### src/rtl/riscv_pkg.sv
// Shared RISC-V definitions: load/store funct3 encodings and access-size helpers.
package riscv_pkg;

    localparam logic [2:0] F3_B  = 3'b000;
    localparam logic [2:0] F3_H  = 3'b001;
    localparam logic [2:0] F3_W  = 3'b010;
    localparam logic [2:0] F3_D  = 3'b011;
    localparam logic [2:0] F3_BU = 3'b100;
    localparam logic [2:0] F3_HU = 3'b101;
    localparam logic [2:0] F3_WU = 3'b110;

    typedef enum logic [1:0] {
        SZ_B = 2'd0,
        SZ_H = 2'd1,
        SZ_W = 2'd2,
        SZ_D = 2'd3
    } size_t;

    function automatic size_t f3_size(input logic [2:0] funct3);
        return size_t'(funct3[1:0]);
    endfunction

    function automatic logic is_misaligned(input logic [2:0] funct3, input logic [2:0] addr_lo);
        case (f3_size(funct3))
            SZ_H:    return addr_lo[0];
            SZ_W:    return |addr_lo[1:0];
            SZ_D:    return |addr_lo;
            default: return 1'b0;
        endcase
    endfunction

endpackage

### src/rtl/lsu_align.sv
// Combinational lane logic: request side (misalign, byte enables, store shift)
// and response side (load extract and sign/zero extension).
module lsu_align
    import riscv_pkg::*;
(
    input  logic [2:0]  req_funct3,
    input  logic [2:0]  req_addr_lo,
    input  logic [63:0] store_data,
    output logic        misalign,
    output logic [7:0]  be,
    output logic [63:0] wdata,
    input  logic [2:0]  rsp_funct3,
    input  logic [2:0]  rsp_addr_lo,
    input  logic [63:0] rdata,
    output logic [63:0] load_data
);

    logic [7:0]  size_mask;
    logic [63:0] rdata_shifted;
    logic        zext;

    assign misalign = is_misaligned(req_funct3, req_addr_lo);

    always_comb begin
        size_mask = 8'h01;
        case (f3_size(req_funct3))
            SZ_B: size_mask = 8'h01;
            SZ_H: size_mask = 8'h03;
            SZ_W: size_mask = 8'h0F;
            SZ_D: size_mask = 8'hFF;
            default: size_mask = 8'h01;
        endcase
    end

    assign be    = size_mask << req_addr_lo;
    assign wdata = store_data << {req_addr_lo, 3'b000};

    assign rdata_shifted = rdata >> {rsp_addr_lo, 3'b000};
    assign zext          = rsp_funct3[2];

    always_comb begin
        load_data = rdata_shifted;
        case (f3_size(rsp_funct3))
            SZ_B: load_data = {{56{~zext & rdata_shifted[7]}},  rdata_shifted[7:0]};
            SZ_H: load_data = {{48{~zext & rdata_shifted[15]}}, rdata_shifted[15:0]};
            SZ_W: load_data = {{32{~zext & rdata_shifted[31]}}, rdata_shifted[31:0]};
            SZ_D: load_data = rdata_shifted;
            default: load_data = rdata_shifted;
        endcase
    end

endmodule

### src/rtl/mem_stage.sv
// Memory-access pipeline stage: one data-memory transaction per instruction,
// load alignment/extension, and a valid/ready write-back result.
//
// state | meaning
// IDLE  | empty, accepting
// REQ   | dmem_req_o held until gnt
// WAIT  | load granted, waiting for rvalid
// DONE  | result presented downstream
// DRAIN | flushed load, discarding its rvalid
module mem_stage
    import riscv_pkg::*;
#(
    parameter bit ClearDataOnReset = 1'b0,
    parameter int RdWidth          = 5
) (
    input  logic               clk_i,
    input  logic               reset_i,
    input  logic               flush_i,
    input  logic               valid_i,
    output logic               ready_o,
    input  logic [63:0]        result_i,
    input  logic [63:0]        store_data_i,
    input  logic [2:0]         funct3_i,
    input  logic [RdWidth-1:0] rd_i,
    input  logic               RegWrite_i,
    input  logic               MemWrite_i,
    input  logic               MemRead_i,
    output logic               dmem_req_o,
    input  logic               dmem_gnt_i,
    output logic               dmem_we_o,
    output logic [63:0]        dmem_addr_o,
    output logic [7:0]         dmem_be_o,
    output logic [63:0]        dmem_wdata_o,
    input  logic               dmem_rvalid_i,
    input  logic [63:0]        dmem_rdata_i,
    output logic               valid_o,
    input  logic               ready_i,
    output logic [63:0]        wb_data_o,
    output logic [RdWidth-1:0] rd_o,
    output logic               RegWrite_o,
    output logic               misalign_o
);

    typedef enum logic [2:0] {
        IDLE  = 3'd0,
        REQ   = 3'd1,
        WAIT  = 3'd2,
        DONE  = 3'd3,
        DRAIN = 3'd4
    } state_t;

    state_t state_q, state_d;

    logic [63:0]        addr_q;
    logic [2:0]         funct3_q;
    logic               we_q;
    logic [7:0]         be_q;
    logic [63:0]        wdata_q;
    logic [63:0]        wb_data_q;
    logic [RdWidth-1:0] rd_q;
    logic               regwrite_q;
    logic               misalign_q;

    logic               in_mem;
    logic               in_misalign_raw;
    logic               in_misalign;
    logic [7:0]         in_be;
    logic [63:0]        in_wdata;
    logic [63:0]        load_data;
    logic               capture;
    logic               load_latch;
    state_t             capture_state;

    lsu_align u_lsu_align (
        .req_funct3  (funct3_i),
        .req_addr_lo (result_i[2:0]),
        .store_data  (store_data_i),
        .misalign    (in_misalign_raw),
        .be          (in_be),
        .wdata       (in_wdata),
        .rsp_funct3  (funct3_q),
        .rsp_addr_lo (addr_q[2:0]),
        .rdata       (dmem_rdata_i),
        .load_data   (load_data)
    );

    assign in_mem        = MemRead_i | MemWrite_i;
    assign in_misalign   = in_mem & in_misalign_raw;
    assign capture_state = (in_mem && !in_misalign) ? REQ : DONE;

    always_comb begin
        state_d    = state_q;
        capture    = 1'b0;
        ready_o    = 1'b0;
        load_latch = 1'b0;
        case (state_q)
            IDLE: begin
                ready_o = 1'b1;
                if (flush_i) begin
                    state_d = IDLE;
                end else if (valid_i) begin
                    capture = 1'b1;
                    state_d = capture_state;
                end
            end
            REQ: begin
                // A granted store has already reached memory, so a flush only drops it here.
                if (dmem_gnt_i) begin
                    if (flush_i) state_d = we_q ? IDLE : DRAIN;
                    else         state_d = we_q ? DONE : WAIT;
                end else if (flush_i) begin
                    state_d = IDLE;
                end
            end
            WAIT: begin
                if (dmem_rvalid_i) begin
                    load_latch = ~flush_i;
                    state_d    = flush_i ? IDLE : DONE;
                end else if (flush_i) begin
                    state_d = DRAIN;
                end
            end
            DONE: begin
                ready_o = ready_i;
                if (flush_i) begin
                    state_d = IDLE;
                end else if (ready_i) begin
                    if (valid_i) begin
                        capture = 1'b1;
                        state_d = capture_state;
                    end else begin
                        state_d = IDLE;
                    end
                end
            end
            DRAIN: begin
                if (dmem_rvalid_i) state_d = IDLE;
            end
            default: state_d = IDLE;
        endcase
    end

    always_ff @(posedge clk_i) begin
        if (reset_i) state_q <= IDLE;
        else         state_q <= state_d;
    end

    always_ff @(posedge clk_i) begin
        if (capture) begin
            addr_q   <= result_i;
            funct3_q <= funct3_i;
            we_q     <= MemWrite_i;
            be_q     <= in_be;
            wdata_q  <= in_wdata;
        end
    end

    always_ff @(posedge clk_i) begin
        if (reset_i) begin
            regwrite_q <= 1'b0;
            misalign_q <= 1'b0;
            if (ClearDataOnReset) begin
                wb_data_q <= '0;
                rd_q      <= '0;
            end
        end else if (capture) begin
            wb_data_q  <= result_i;
            rd_q       <= rd_i;
            regwrite_q <= RegWrite_i & ~in_misalign;
            misalign_q <= in_misalign;
        end else if (load_latch) begin
            wb_data_q <= load_data;
        end
    end

    assign dmem_req_o   = (state_q == REQ);
    assign dmem_we_o    = we_q;
    assign dmem_addr_o  = {addr_q[63:3], 3'b000};
    assign dmem_be_o    = be_q;
    assign dmem_wdata_o = wdata_q;

    assign valid_o    = (state_q == DONE);
    assign wb_data_o  = wb_data_q;
    assign rd_o       = rd_q;
    assign RegWrite_o = regwrite_q;
    assign misalign_o = misalign_q;

endmodule
### config.mk
export PLATFORM = asap7
export DESIGN_NAME = mem_stage
export DESIGN_NICKNAME = d
export VERILOG_FILES = /design/src/rtl/riscv_pkg.sv /design/src/rtl/lsu_align.sv /design/src/rtl/mem_stage.sv
export SDC_FILE = /design/constraint.sdc
export NUM_CORES = 1
export LEC_CHECK = 0
export ABC_AREA = 1
export BUFFER_PORTS_ARGS = -buffer_cell BUFx2_ASAP7_75t_R
export CORE_MARGIN = 1
export CORE_UTILIZATION = 60
export CORNER = BC
export DETAILED_ROUTE_END_ITERATION = 10
export PLACE_DENSITY_LB_ADDON = 0.2
export SLEW_MARGIN = 20
export SYNTH_ARGS = -nofsm -noshare
export SYNTH_HDL_FRONTEND = slang
export SYNTH_HIERARCHICAL = 1
export SYNTH_MINIMUM_KEEP_SIZE = 0
export SYNTH_SLANG_ARGS = --single-unit
### constraint.sdc
# times in ps, capacitances in fF
create_clock -name clk_i -period 430 [get_ports clk_i]
set_input_delay 86 -clock clk_i [delete_from_list [all_inputs] [get_ports clk_i]]
set_output_delay 86 -clock clk_i [all_outputs]
set_load 1 [all_outputs]
# Word-level counts from Yosys, hierarchy flattened
# Cells that the tools add are included.
# totals
regBits,214
output_inout_bits,211
word_cells,78
# classes
n_eq_ne,15
shifts,3
n_reduce_logical,11
mux,29
bitwise,10
# ops
op,count
$pmux W64 S4,1
$mux W64,2
$shl A64 B6 Y64,1
$shr A64 B6 Y64,1
$mux W3,11
$pmux W8 S4,1
$pmux W3 S5,1
$eq A2 B2 Y1 const B,4
$shl A8 B3 Y8,1
$mux W1,7
$eq A3 B2 Y1 const B,2
$mux W2,3
$ne A3 B2 Y1 const B,2
$ne A3 B3 Y1 const B,2
$and A1 B1 Y1,5
$reduce_and A5 Y1,1
$eq A2 B1 Y1 const B,2
$logic_not A2 Y1,2
$not A1 Y1,4
$pmux W1 S2,2
$reduce_and A2 Y1,2
$eq A3 B1 Y1 const B,1
$eq A3 B3 Y1 const B,1
$logic_not A3 Y1,1
8 further kinds,8

# Depth between registers and ports, before layout
# Gate-level depths: netlist of run 1.
# logic_depth
word_depth,10
depth_mapped,15
ltp_nobuf,12

# Cells and area by module
# Netlist of run 1, hierarchy kept.
# by_module_without_submodules
mod,instances,area_each_um2,cells_each
mem_stage,1,157.158,1256
lsu_align,1,84.039,882

# Least setup slack after synthesis of run 1
# OpenSTA, ideal clock, no wires.
# synth_path
path_type,input-to-reg
from,in flush_i
to,reg wb_data_q[59] (netlist: wb_data_o[59])
path_buffers,3
required_time_ps,414.8
setup_time_ps,15.2
path_slack_ps,172.2
arrival_time_ps,242.7
cell_stages,9
path_cell_list,BUFx3 -> INVx2 -> NAND3x1 -> NOR2x1 -> OAI21x1 -> BUFx3 -> BUFx2 -> NAND3x1 -> NAND2x1
# synth_between
elab_chain_cells,5
# synth_lines
element,line_no,rtl
from (decl),mem_stage.sv:18,"input logic flush_i,"
$not A1 Y1,mem_stage.sv:117,load_latch = ~flush_i;
$mux W1,mem_stage.sv:116,if (dmem_rvalid_i) begin
$mux W1,mem_stage.sv:96,case (state_q)
$reduce_bool A2 Y1 (no source line),n/a,
$reduce_and A2 Y1 (no source line),n/a,
to (signal assigned),mem_stage.sv:167,wb_data_q <= result_i;
to (signal assigned),mem_stage.sv:172,wb_data_q <= load_data;
to (decl),mem_stage.sv:59,logic [63:0] wb_data_q;
# Several ways; a longest one is shown, not always the timed one.
# A chain may end at the register's enable or synchronous reset.

# Worst setup path after layout of run 1
# layout_path
from,reg addr_q[1]
to,reg wb_data_q[51] (netlist: wb_data_o[51])
# layout_between
elab_chain_cells,5
# layout_lines
element,line_no,rtl
from (decl),mem_stage.sv:54,logic [63:0] addr_q;
from (signal assigned),mem_stage.sv:150,addr_q <= result_i;
$shr A64 B6 Y64 (*),lsu_align.sv:38,"assign rdata_shifted = rdata >> {rsp_addr_lo, 3'b000};"
"$and A1 B1 Y1, on equally long branches","lsu_align.sv:46, lsu_align.sv:44, lsu_align.sv:45",
$pmux W64 S4 (*),lsu_align.sv:43,case (f3_size(rsp_funct3))
via load_data[51],mem_stage.sv:69,logic [63:0] load_data;
$mux W64 (*),mem_stage.sv:171,end else if (load_latch) begin
$mux W64 (*),mem_stage.sv:166,end else if (capture) begin
# Mark *: on every way through the listed nets, which the timed path passes. The rest lies on a longest branch. The select of a mux whose other input is x is not followed.

==> flow_summary.toml, run 1 <==
[run_status]
status = "completed"

[routing]
m2_length_microns = 2320
drc = 0
m3RoutedLength_microns = 2620
totalWireLength_microns = 6200
vias = 18700
wl_per_cell_microns = 2.43
drtPass1Iterations = 6
route.detailed.vias_per_inst = 7.34
ant_nets = 0
total_m4_wirelength_after_detailed_routing_microns = 937
drtIter0Drc = 349

[sta]
slew_headroom = 0.332
finClkSkew_ps = 5.46
report.final.hold_viol_count = 0
grt_setup_unrepaired = "no"
timing.hold.ws_ps = 21.2
worst_slack_ps = 69.8
timing.final.crit_share = 0.838
post-route-min-period_ps = 360
tns_ps = 0
setup-violations-final = 0
worstMarginPinSlew_ps = 214
max_freq_mhz = 2780
slew_viol_final = 0

[layout]
antenna_cells_inserted = 0
syn2layout_area_growth_pct = 11.2
fin_cells = 2554
finish.net_count = 2602
share_of_cells_above_drive_strength_1 = 0.289
final_cell_mix = "BUFx2_ASAP7_75t_R, NAND2x1_ASAP7_75t_R, INVx1_ASAP7_75t_R"
layout.cells.most_common = "BUFx2_ASAP7_75t_R"
filler_cell_count = 2183

[worst_setup_path]
critPathMostFrequentCell = "NAND2x1_ASAP7_75t_R"
worst_r2r_startpoint = "addr_q[1]"
critPathSlowestCell = "INVx2_ASAP7_75t_R"
path_class = "reg2reg"
crit_path_cell_trace = "INVx2, INVx2, AOI21x1, OAI21x1, AOI21x1, NOR2x2, BUFx6f, NAND2x1, NAND3x1, NAND2x1, NAND2x1, NAND2x1"
r2r_slack_ps = 70
worstRegToRegCells = 12
worstSetupStartpointType = "flop"
cp_data_required_time_ps = 494
endpoint_kind = "flop"
cp_peak_stage_delay_ps = 56
timing.rr.end = "wb_data_o[51]"
maximum_net_fanout_on_the_critical_path = 27
timing.critical_path.arrival_ps = 424

[floorplanning]
rows = 73
ioPinCount = 421
floorplan.initialDensity = 0.612
die_area_sq_um = 486
die_h_microns = 22.0
core_region_area_sq_um = 394
die_x_microns = 22.0

[clock_tree]
post_cts_resize_count = 0
clk_latency_ps = 76
cts_post_setup_buffers_inserted = 0
cts.path.max_buffers = 3
cts-buffers-inserted = 26
clock_sinks = 214
htree_num_levels = 1
post_cts_hold_buffer_count = 0
cts.root.buffer_cell = "BUFx4_ASAP7_75t_R"
tritoncts = "built"
clock_pin_slew_worst_setup_and_hold_paths_ps = 13

[global_routing]
grt_pass1_wl_microns = 9250
first_global_vias = 17100
grt_max_degree = 70
globalRouteOverflowTotal = 0
grt.total_usage = 0.149

[worst_hold_path]
min_path_cells = 2
worstHoldStart = "reset_i"
holdPathEnd = "state_q[2]"
hold_path.class = "in2reg"

[power]
p_total_mw = 5.58
power.internal_mw = 3.17
power.switching_mw = 2.41
power-per-cell-area_mw_per_mm2 = 20800
comb_power_share = 0.589
static-leakage-power_nw = 167
clock_power_share = 0.121
seqPwrFrac = 0.290
swShare = 0.432
worst_ir_drop_vdd_mv = 6.45

[placement]
dp_cells = 2510
dp.final_hpwl_microns = 4850
place_ws_ps = 84.3
numPortBuffers = 417
routabilityCongestion = 0.617

[logic_synthesis]
synth.lib_cells_used.distinct = 32
synth_sequential_area_ratio = 0.259
ys_ff_latch = 214
mappedNetlistArea_sq_um = 241
ys_warn_count = 33
post_synth_inst_count = 2138
syn_avg_cell_area_sq_um = 0.113

[job]
max_cap_violations = 0
==> worst max-delay path, delay by kind of cell (launching register included) <==
family          cells  cell delay, ps
compound gates      3              61
buf+inv             3             130
flops               1              43
simple gates        6              88
==> cell type report <==
cell class                      count  area [sq um]  area share
Inverter                          269          12.0      0.0446
Clock inverter                      1         0.117    0.000435
Multi-Input combinational cell   1429           149       0.554
Sequential cell                   214          62.4       0.233
Tie cell                            3         0.131    0.000489
Tap cell                          146          4.26      0.0159
Clock buffer                       43          6.59      0.0246
Timing Repair Buffer              449          34.1       0.127
==> how the worst max path moves through the flow <==
stage / startpoint / endpoint / slack (ps) / cells after the start
3_5_place_dp: addr_q[1] / wb_data_o[51] / 84 / 12
4_1_cts: addr_q[1] / wb_data_o[51] / 83 / 12
2_1_floorplan: flush_i / wb_data_o[59] / 172 / 9
5_1_grt: addr_q[1] / wb_data_o[51] / 60 / 12
3_3_place_gp: addr_q[1] / wb_data_o[52] / 89 / 12
6_report: addr_q[1] / wb_data_o[51] / 70 / 12
==> Yosys cell counts (all sizes together) <==
library cell | count | area (sq um)
OR4 | 2 | 0.204
AO22 | 2 | 0.262
OAI22 | 13 | 1.90
TIELO | 1 | 0.0437
AOI22 | 3 | 0.437
NAND3 | 138 | 22.1
OA211 | 4 | 0.467
OR2 | 6 | 0.525
NOR2 | 148 | 13.0
AND3 | 29 | 2.54
AND2 | 124 | 10.8
BUF | 225 | 18.4
NAND2 | 381 | 34.7
OA21 | 26 | 2.65
OAI21 | 220 | 25.7
AO21 | 202 | 17.7
DFFHQN | 214 | 62.4
INV | 269 | 11.9
OR3 | 2 | 0.175
AOI21 | 125 | 14.6
NOR3 | 4 | 0.642
==> sequential cells by signal (all words and copies together) (netlist names) <==
name          cells
dmem_we_o         1
RegWrite_o        1
addr_q           64
dmem_wdata_o     64
misalign_o        1
wb_data_o        64
state_q           3
funct3_q          3
dmem_be_o         8
rd_o              5
==> kinds of logic (layout without fill, tap and decap cells) <==
group | after synthesis | after routing | synth area share
and+or+nand+nor | 834 | 834 | 0.352
AOI/OAI and AO/OA | 595 | 595 | 0.264
buffers and inverters | 494 | 762 | 0.126
DFF | 214 | 214 | 0.259
other | 1 | 3 | 0.000181
==> through the flow <==
step | utilization | cell area (sq um)
2_1_floorplan | - | 241
3_3_place_gp | 0.664 | 262
3_5_place_dp | 0.664 | 262
4_1_cts | 0.681 | 268
5_1_grt | 0.681 | 268
6_report | 0.681 | 268
==> per-layer routing <==
layer	share of wire	global-route usage
M2	0.37	0.365
M3	0.42	0.266
M4	0.15	0.0609
M5	0.050	0.0433
M6	0.00048	0
M7	0	0
==> power by group through the flow <==
stage | logic (mW) | clock network (mW) | registers, mW
3_3_place_gp | 3.24 | 0 | 1.64
5_1_grt | 3.43 | 0.701 | 1.64
4_1_cts | 3.28 | 0.675 | 1.62
3_5_place_dp | 3.27 | 0 | 1.64
6_report | 3.29 | 0.673 | 1.62
2_1_floorplan | 2.77 | 0 | 1.61
No activity file was read; power rests on OpenSTA's default activity.
==> run 2, diff against run 1 <==
--- a/config.mk
+++ b/config.mk
@@ -8,7 +8,7 @@
 export ABC_AREA = 1
 export BUFFER_PORTS_ARGS = -buffer_cell BUFx2_ASAP7_75t_R
 export CORE_MARGIN = 1
-export CORE_UTILIZATION = 60
+export CORE_UTILIZATION = 56
 export CORNER = BC
 export DETAILED_ROUTE_END_ITERATION = 10
 export PLACE_DENSITY_LB_ADDON = 0.2
==> constraint.sdc (replaced) <==
# times in ps, capacitances in fF
create_clock -name clk_i -period 350 [get_ports clk_i]
set_input_delay 70 -clock clk_i [delete_from_list [all_inputs] [get_ports clk_i]]
set_output_delay 70 -clock clk_i [all_outputs]
set_load 1 [all_outputs]
==> run 2 against run 1 <==
Cell count rose by 1.1%. Fmax up 16%. Register-to-register slack worse by 31 ps. Core utilization decreased by 4.2 points.
==> flow_summary.toml, run 2 (synthesis gave the netlist of run 1 again) <==
[layout]
antenna_cells_inserted = 0
fin_cells = 2583
syn2layout_area_growth_pct = 12.5
final_cell_mix = "BUFx2_ASAP7_75t_R, NAND2x1_ASAP7_75t_R, INVx1_ASAP7_75t_R"
layout.cells.most_common = "BUFx2_ASAP7_75t_R"
finish.net_count = 2622
share_of_cells_above_drive_strength_1 = 0.295
post-route-cell-area_sq_um = 271

[worst_setup_path]
cp_peak_stage_delay_ps = 55
timing.critical_path.arrival_ps = 374
critPathMostFrequentCell = "NAND2x1_ASAP7_75t_R"
critPathSlowestCell = "OAI21x1_ASAP7_75t_R"
worstSetupStartpointType = "flop"
path_class = "reg2reg"
cp_data_required_time_ps = 413
endpoint_kind = "flop"
maximum_net_fanout_on_the_critical_path = 16
crit_path_cell_trace = "INVx2, INVx2, NAND2x1, NAND2x1, OAI21x1, OAI21x1, BUFx3, AOI21x1, NAND2x2, NAND3x1, NAND2x1, NAND2x1, NAND2x1"

[power]
static-leakage-power_nw = 171
power-per-cell-area_mw_per_mm2 = 25500
worst_ir_drop_vdd_mv = 8.45

[clock_tree]
cts.path.max_buffers = 3
tritoncts = "built"
clock_sinks = 214
cts.root.buffer_cell = "BUFx4_ASAP7_75t_R"
post_cts_resize_count = 0
htree_num_levels = 1
cts-buffers-inserted = 27
clk_latency_ps = 74
clock_pin_slew_worst_setup_and_hold_paths_ps = 13

[floorplanning]
core_region_area_sq_um = 424
die_h_microns = 22.8
die_area_sq_um = 518
floorplan.initialDensity = 0.568
ioPinCount = 421
rows = 76
die_x_microns = 22.8

[routing]
drc = 0
totalWireLength_microns = 6310
ant_nets = 0
route.detailed.vias_per_inst = 7.23
drtPass1Iterations = 4
vias = 18700
wl_per_cell_microns = 2.44
drtIter0Drc = 302

[placement]
dpl_cell_area_sq_um = 264
numPortBuffers = 417
dp_cells = 2534
dp.final_hpwl_microns = 5050
routabilityCongestion = 0.620

[global_routing]
grt.total_usage = 0.143
globalRouteOverflowTotal = 0
first_global_vias = 17200
grt_max_degree = 82
grt_pass1_wl_microns = 9420

[sta]
finClkSkew_ps = 5.50
max_freq_mhz = 3210
slew_viol_final = 0
worstMarginPinSlew_ps = 182
timing.final.crit_share = 0.890
grt_setup_unrepaired = "no"
report.final.hold_viol_count = 0
slew_headroom = 0.432
setup-violations-final = 0
post-route-min-period_ps = 312
timing.hold.ws_ps = 6.80
tns_ps = 0

[run_status]
status = "completed"

[job]
max_cap_violations = 0

[worst_hold_path]
hold_path.class = "in2reg"
==> run 2: cell types whose count changed in the layout (fill, tap and decap cells not counted), moves of 2 or more <==
cell / before / now
BUFx2_ASAP7_75t_R: 420 / 427
BUFx24_ASAP7_75t_R: 1 / 3
BUFx3_ASAP7_75t_R: 21 / 30
BUFx4f_ASAP7_75t_R: 10 / 3
BUFx6f_ASAP7_75t_R: 10 / 18
INVx3_ASAP7_75t_R: 1 / 4
==> run 2: power breakdown <==
group	internal (mW)	leakage (nW)	switching, mW
logic	1.71	131	2.35
clock network	0.504	6.13	0.362
registers	1.71	33.9	0.277
total	3.93	171	2.99
==> run 2: critical path: cells and delay by family (launching register included) <==
| family | cells | cell delay [ps] |
|---|---|---|
| buffers and inverters | 3 | 87 |
| AO/OA/AOI/OAI | 3 | 76 |
| flip-flops | 1 | 44 |
| AND/OR/NAND/NOR | 7 | 85 |
==> run 2: repair_timing <==
| action | 4_1_cts | 5_1_grt |
|---|---|---|
| setup buffers | 0 | 0 |
| hold endpoints to repair | 0 | 1 |
| setup endpoints to repair | 0 | 0 |
| hold buffers | 0 | 1 |
==> run 2: area by class of cell <==
class / count / area (sq um)
fillers: 2461 / 153
multi-input cells: 1429 / 149
inverters: 269 / 12.0
repair buffers: 468 / 36.6
flip-flops and latches: 214 / 62.4
clock inverters: 4 / 0.321
clock buffers: 44 / 6.88
well taps: 152 / 4.43
tie cells: 3 / 0.131
==> run 2: path summary, 6_finish.rpt <==
| kind | to | start | cells past startpoint | slack [ps] |
|---|---|---|---|---|
| worst max-delay path | wb_data_o[36] | addr_q[0] | 13 | 38 |
| worst min-delay path | addr_q[58] | result_i[58] | 3 | 7 |
| worst min register to register | addr_q[59] | addr_q[59] | 1 | 35 |
| worst max register to register | wb_data_o[36] | addr_q[0] | 13 | 38 |
==> run 2: per-layer routing <==
metal,up-vias,global-route usage,wire length (microns)
M1,7275,-,-
M2,9884,0.355,2440
M3,1259,0.257,2680
M4,250,0.0617,930
M5,0,0.0324,266
M6,0,0,0
M7,-,0,0
==> run 2: stage by stage <==
stage,power (mW),setup slack [ps],util
global route,7.16,27.3,0.640
floorplan,5.38,106,-
detailed placement,6.07,44.3,0.622
CTS,6.92,44.2,0.639
finish,6.92,38.5,0.640
global placement,6.04,49.3,0.622
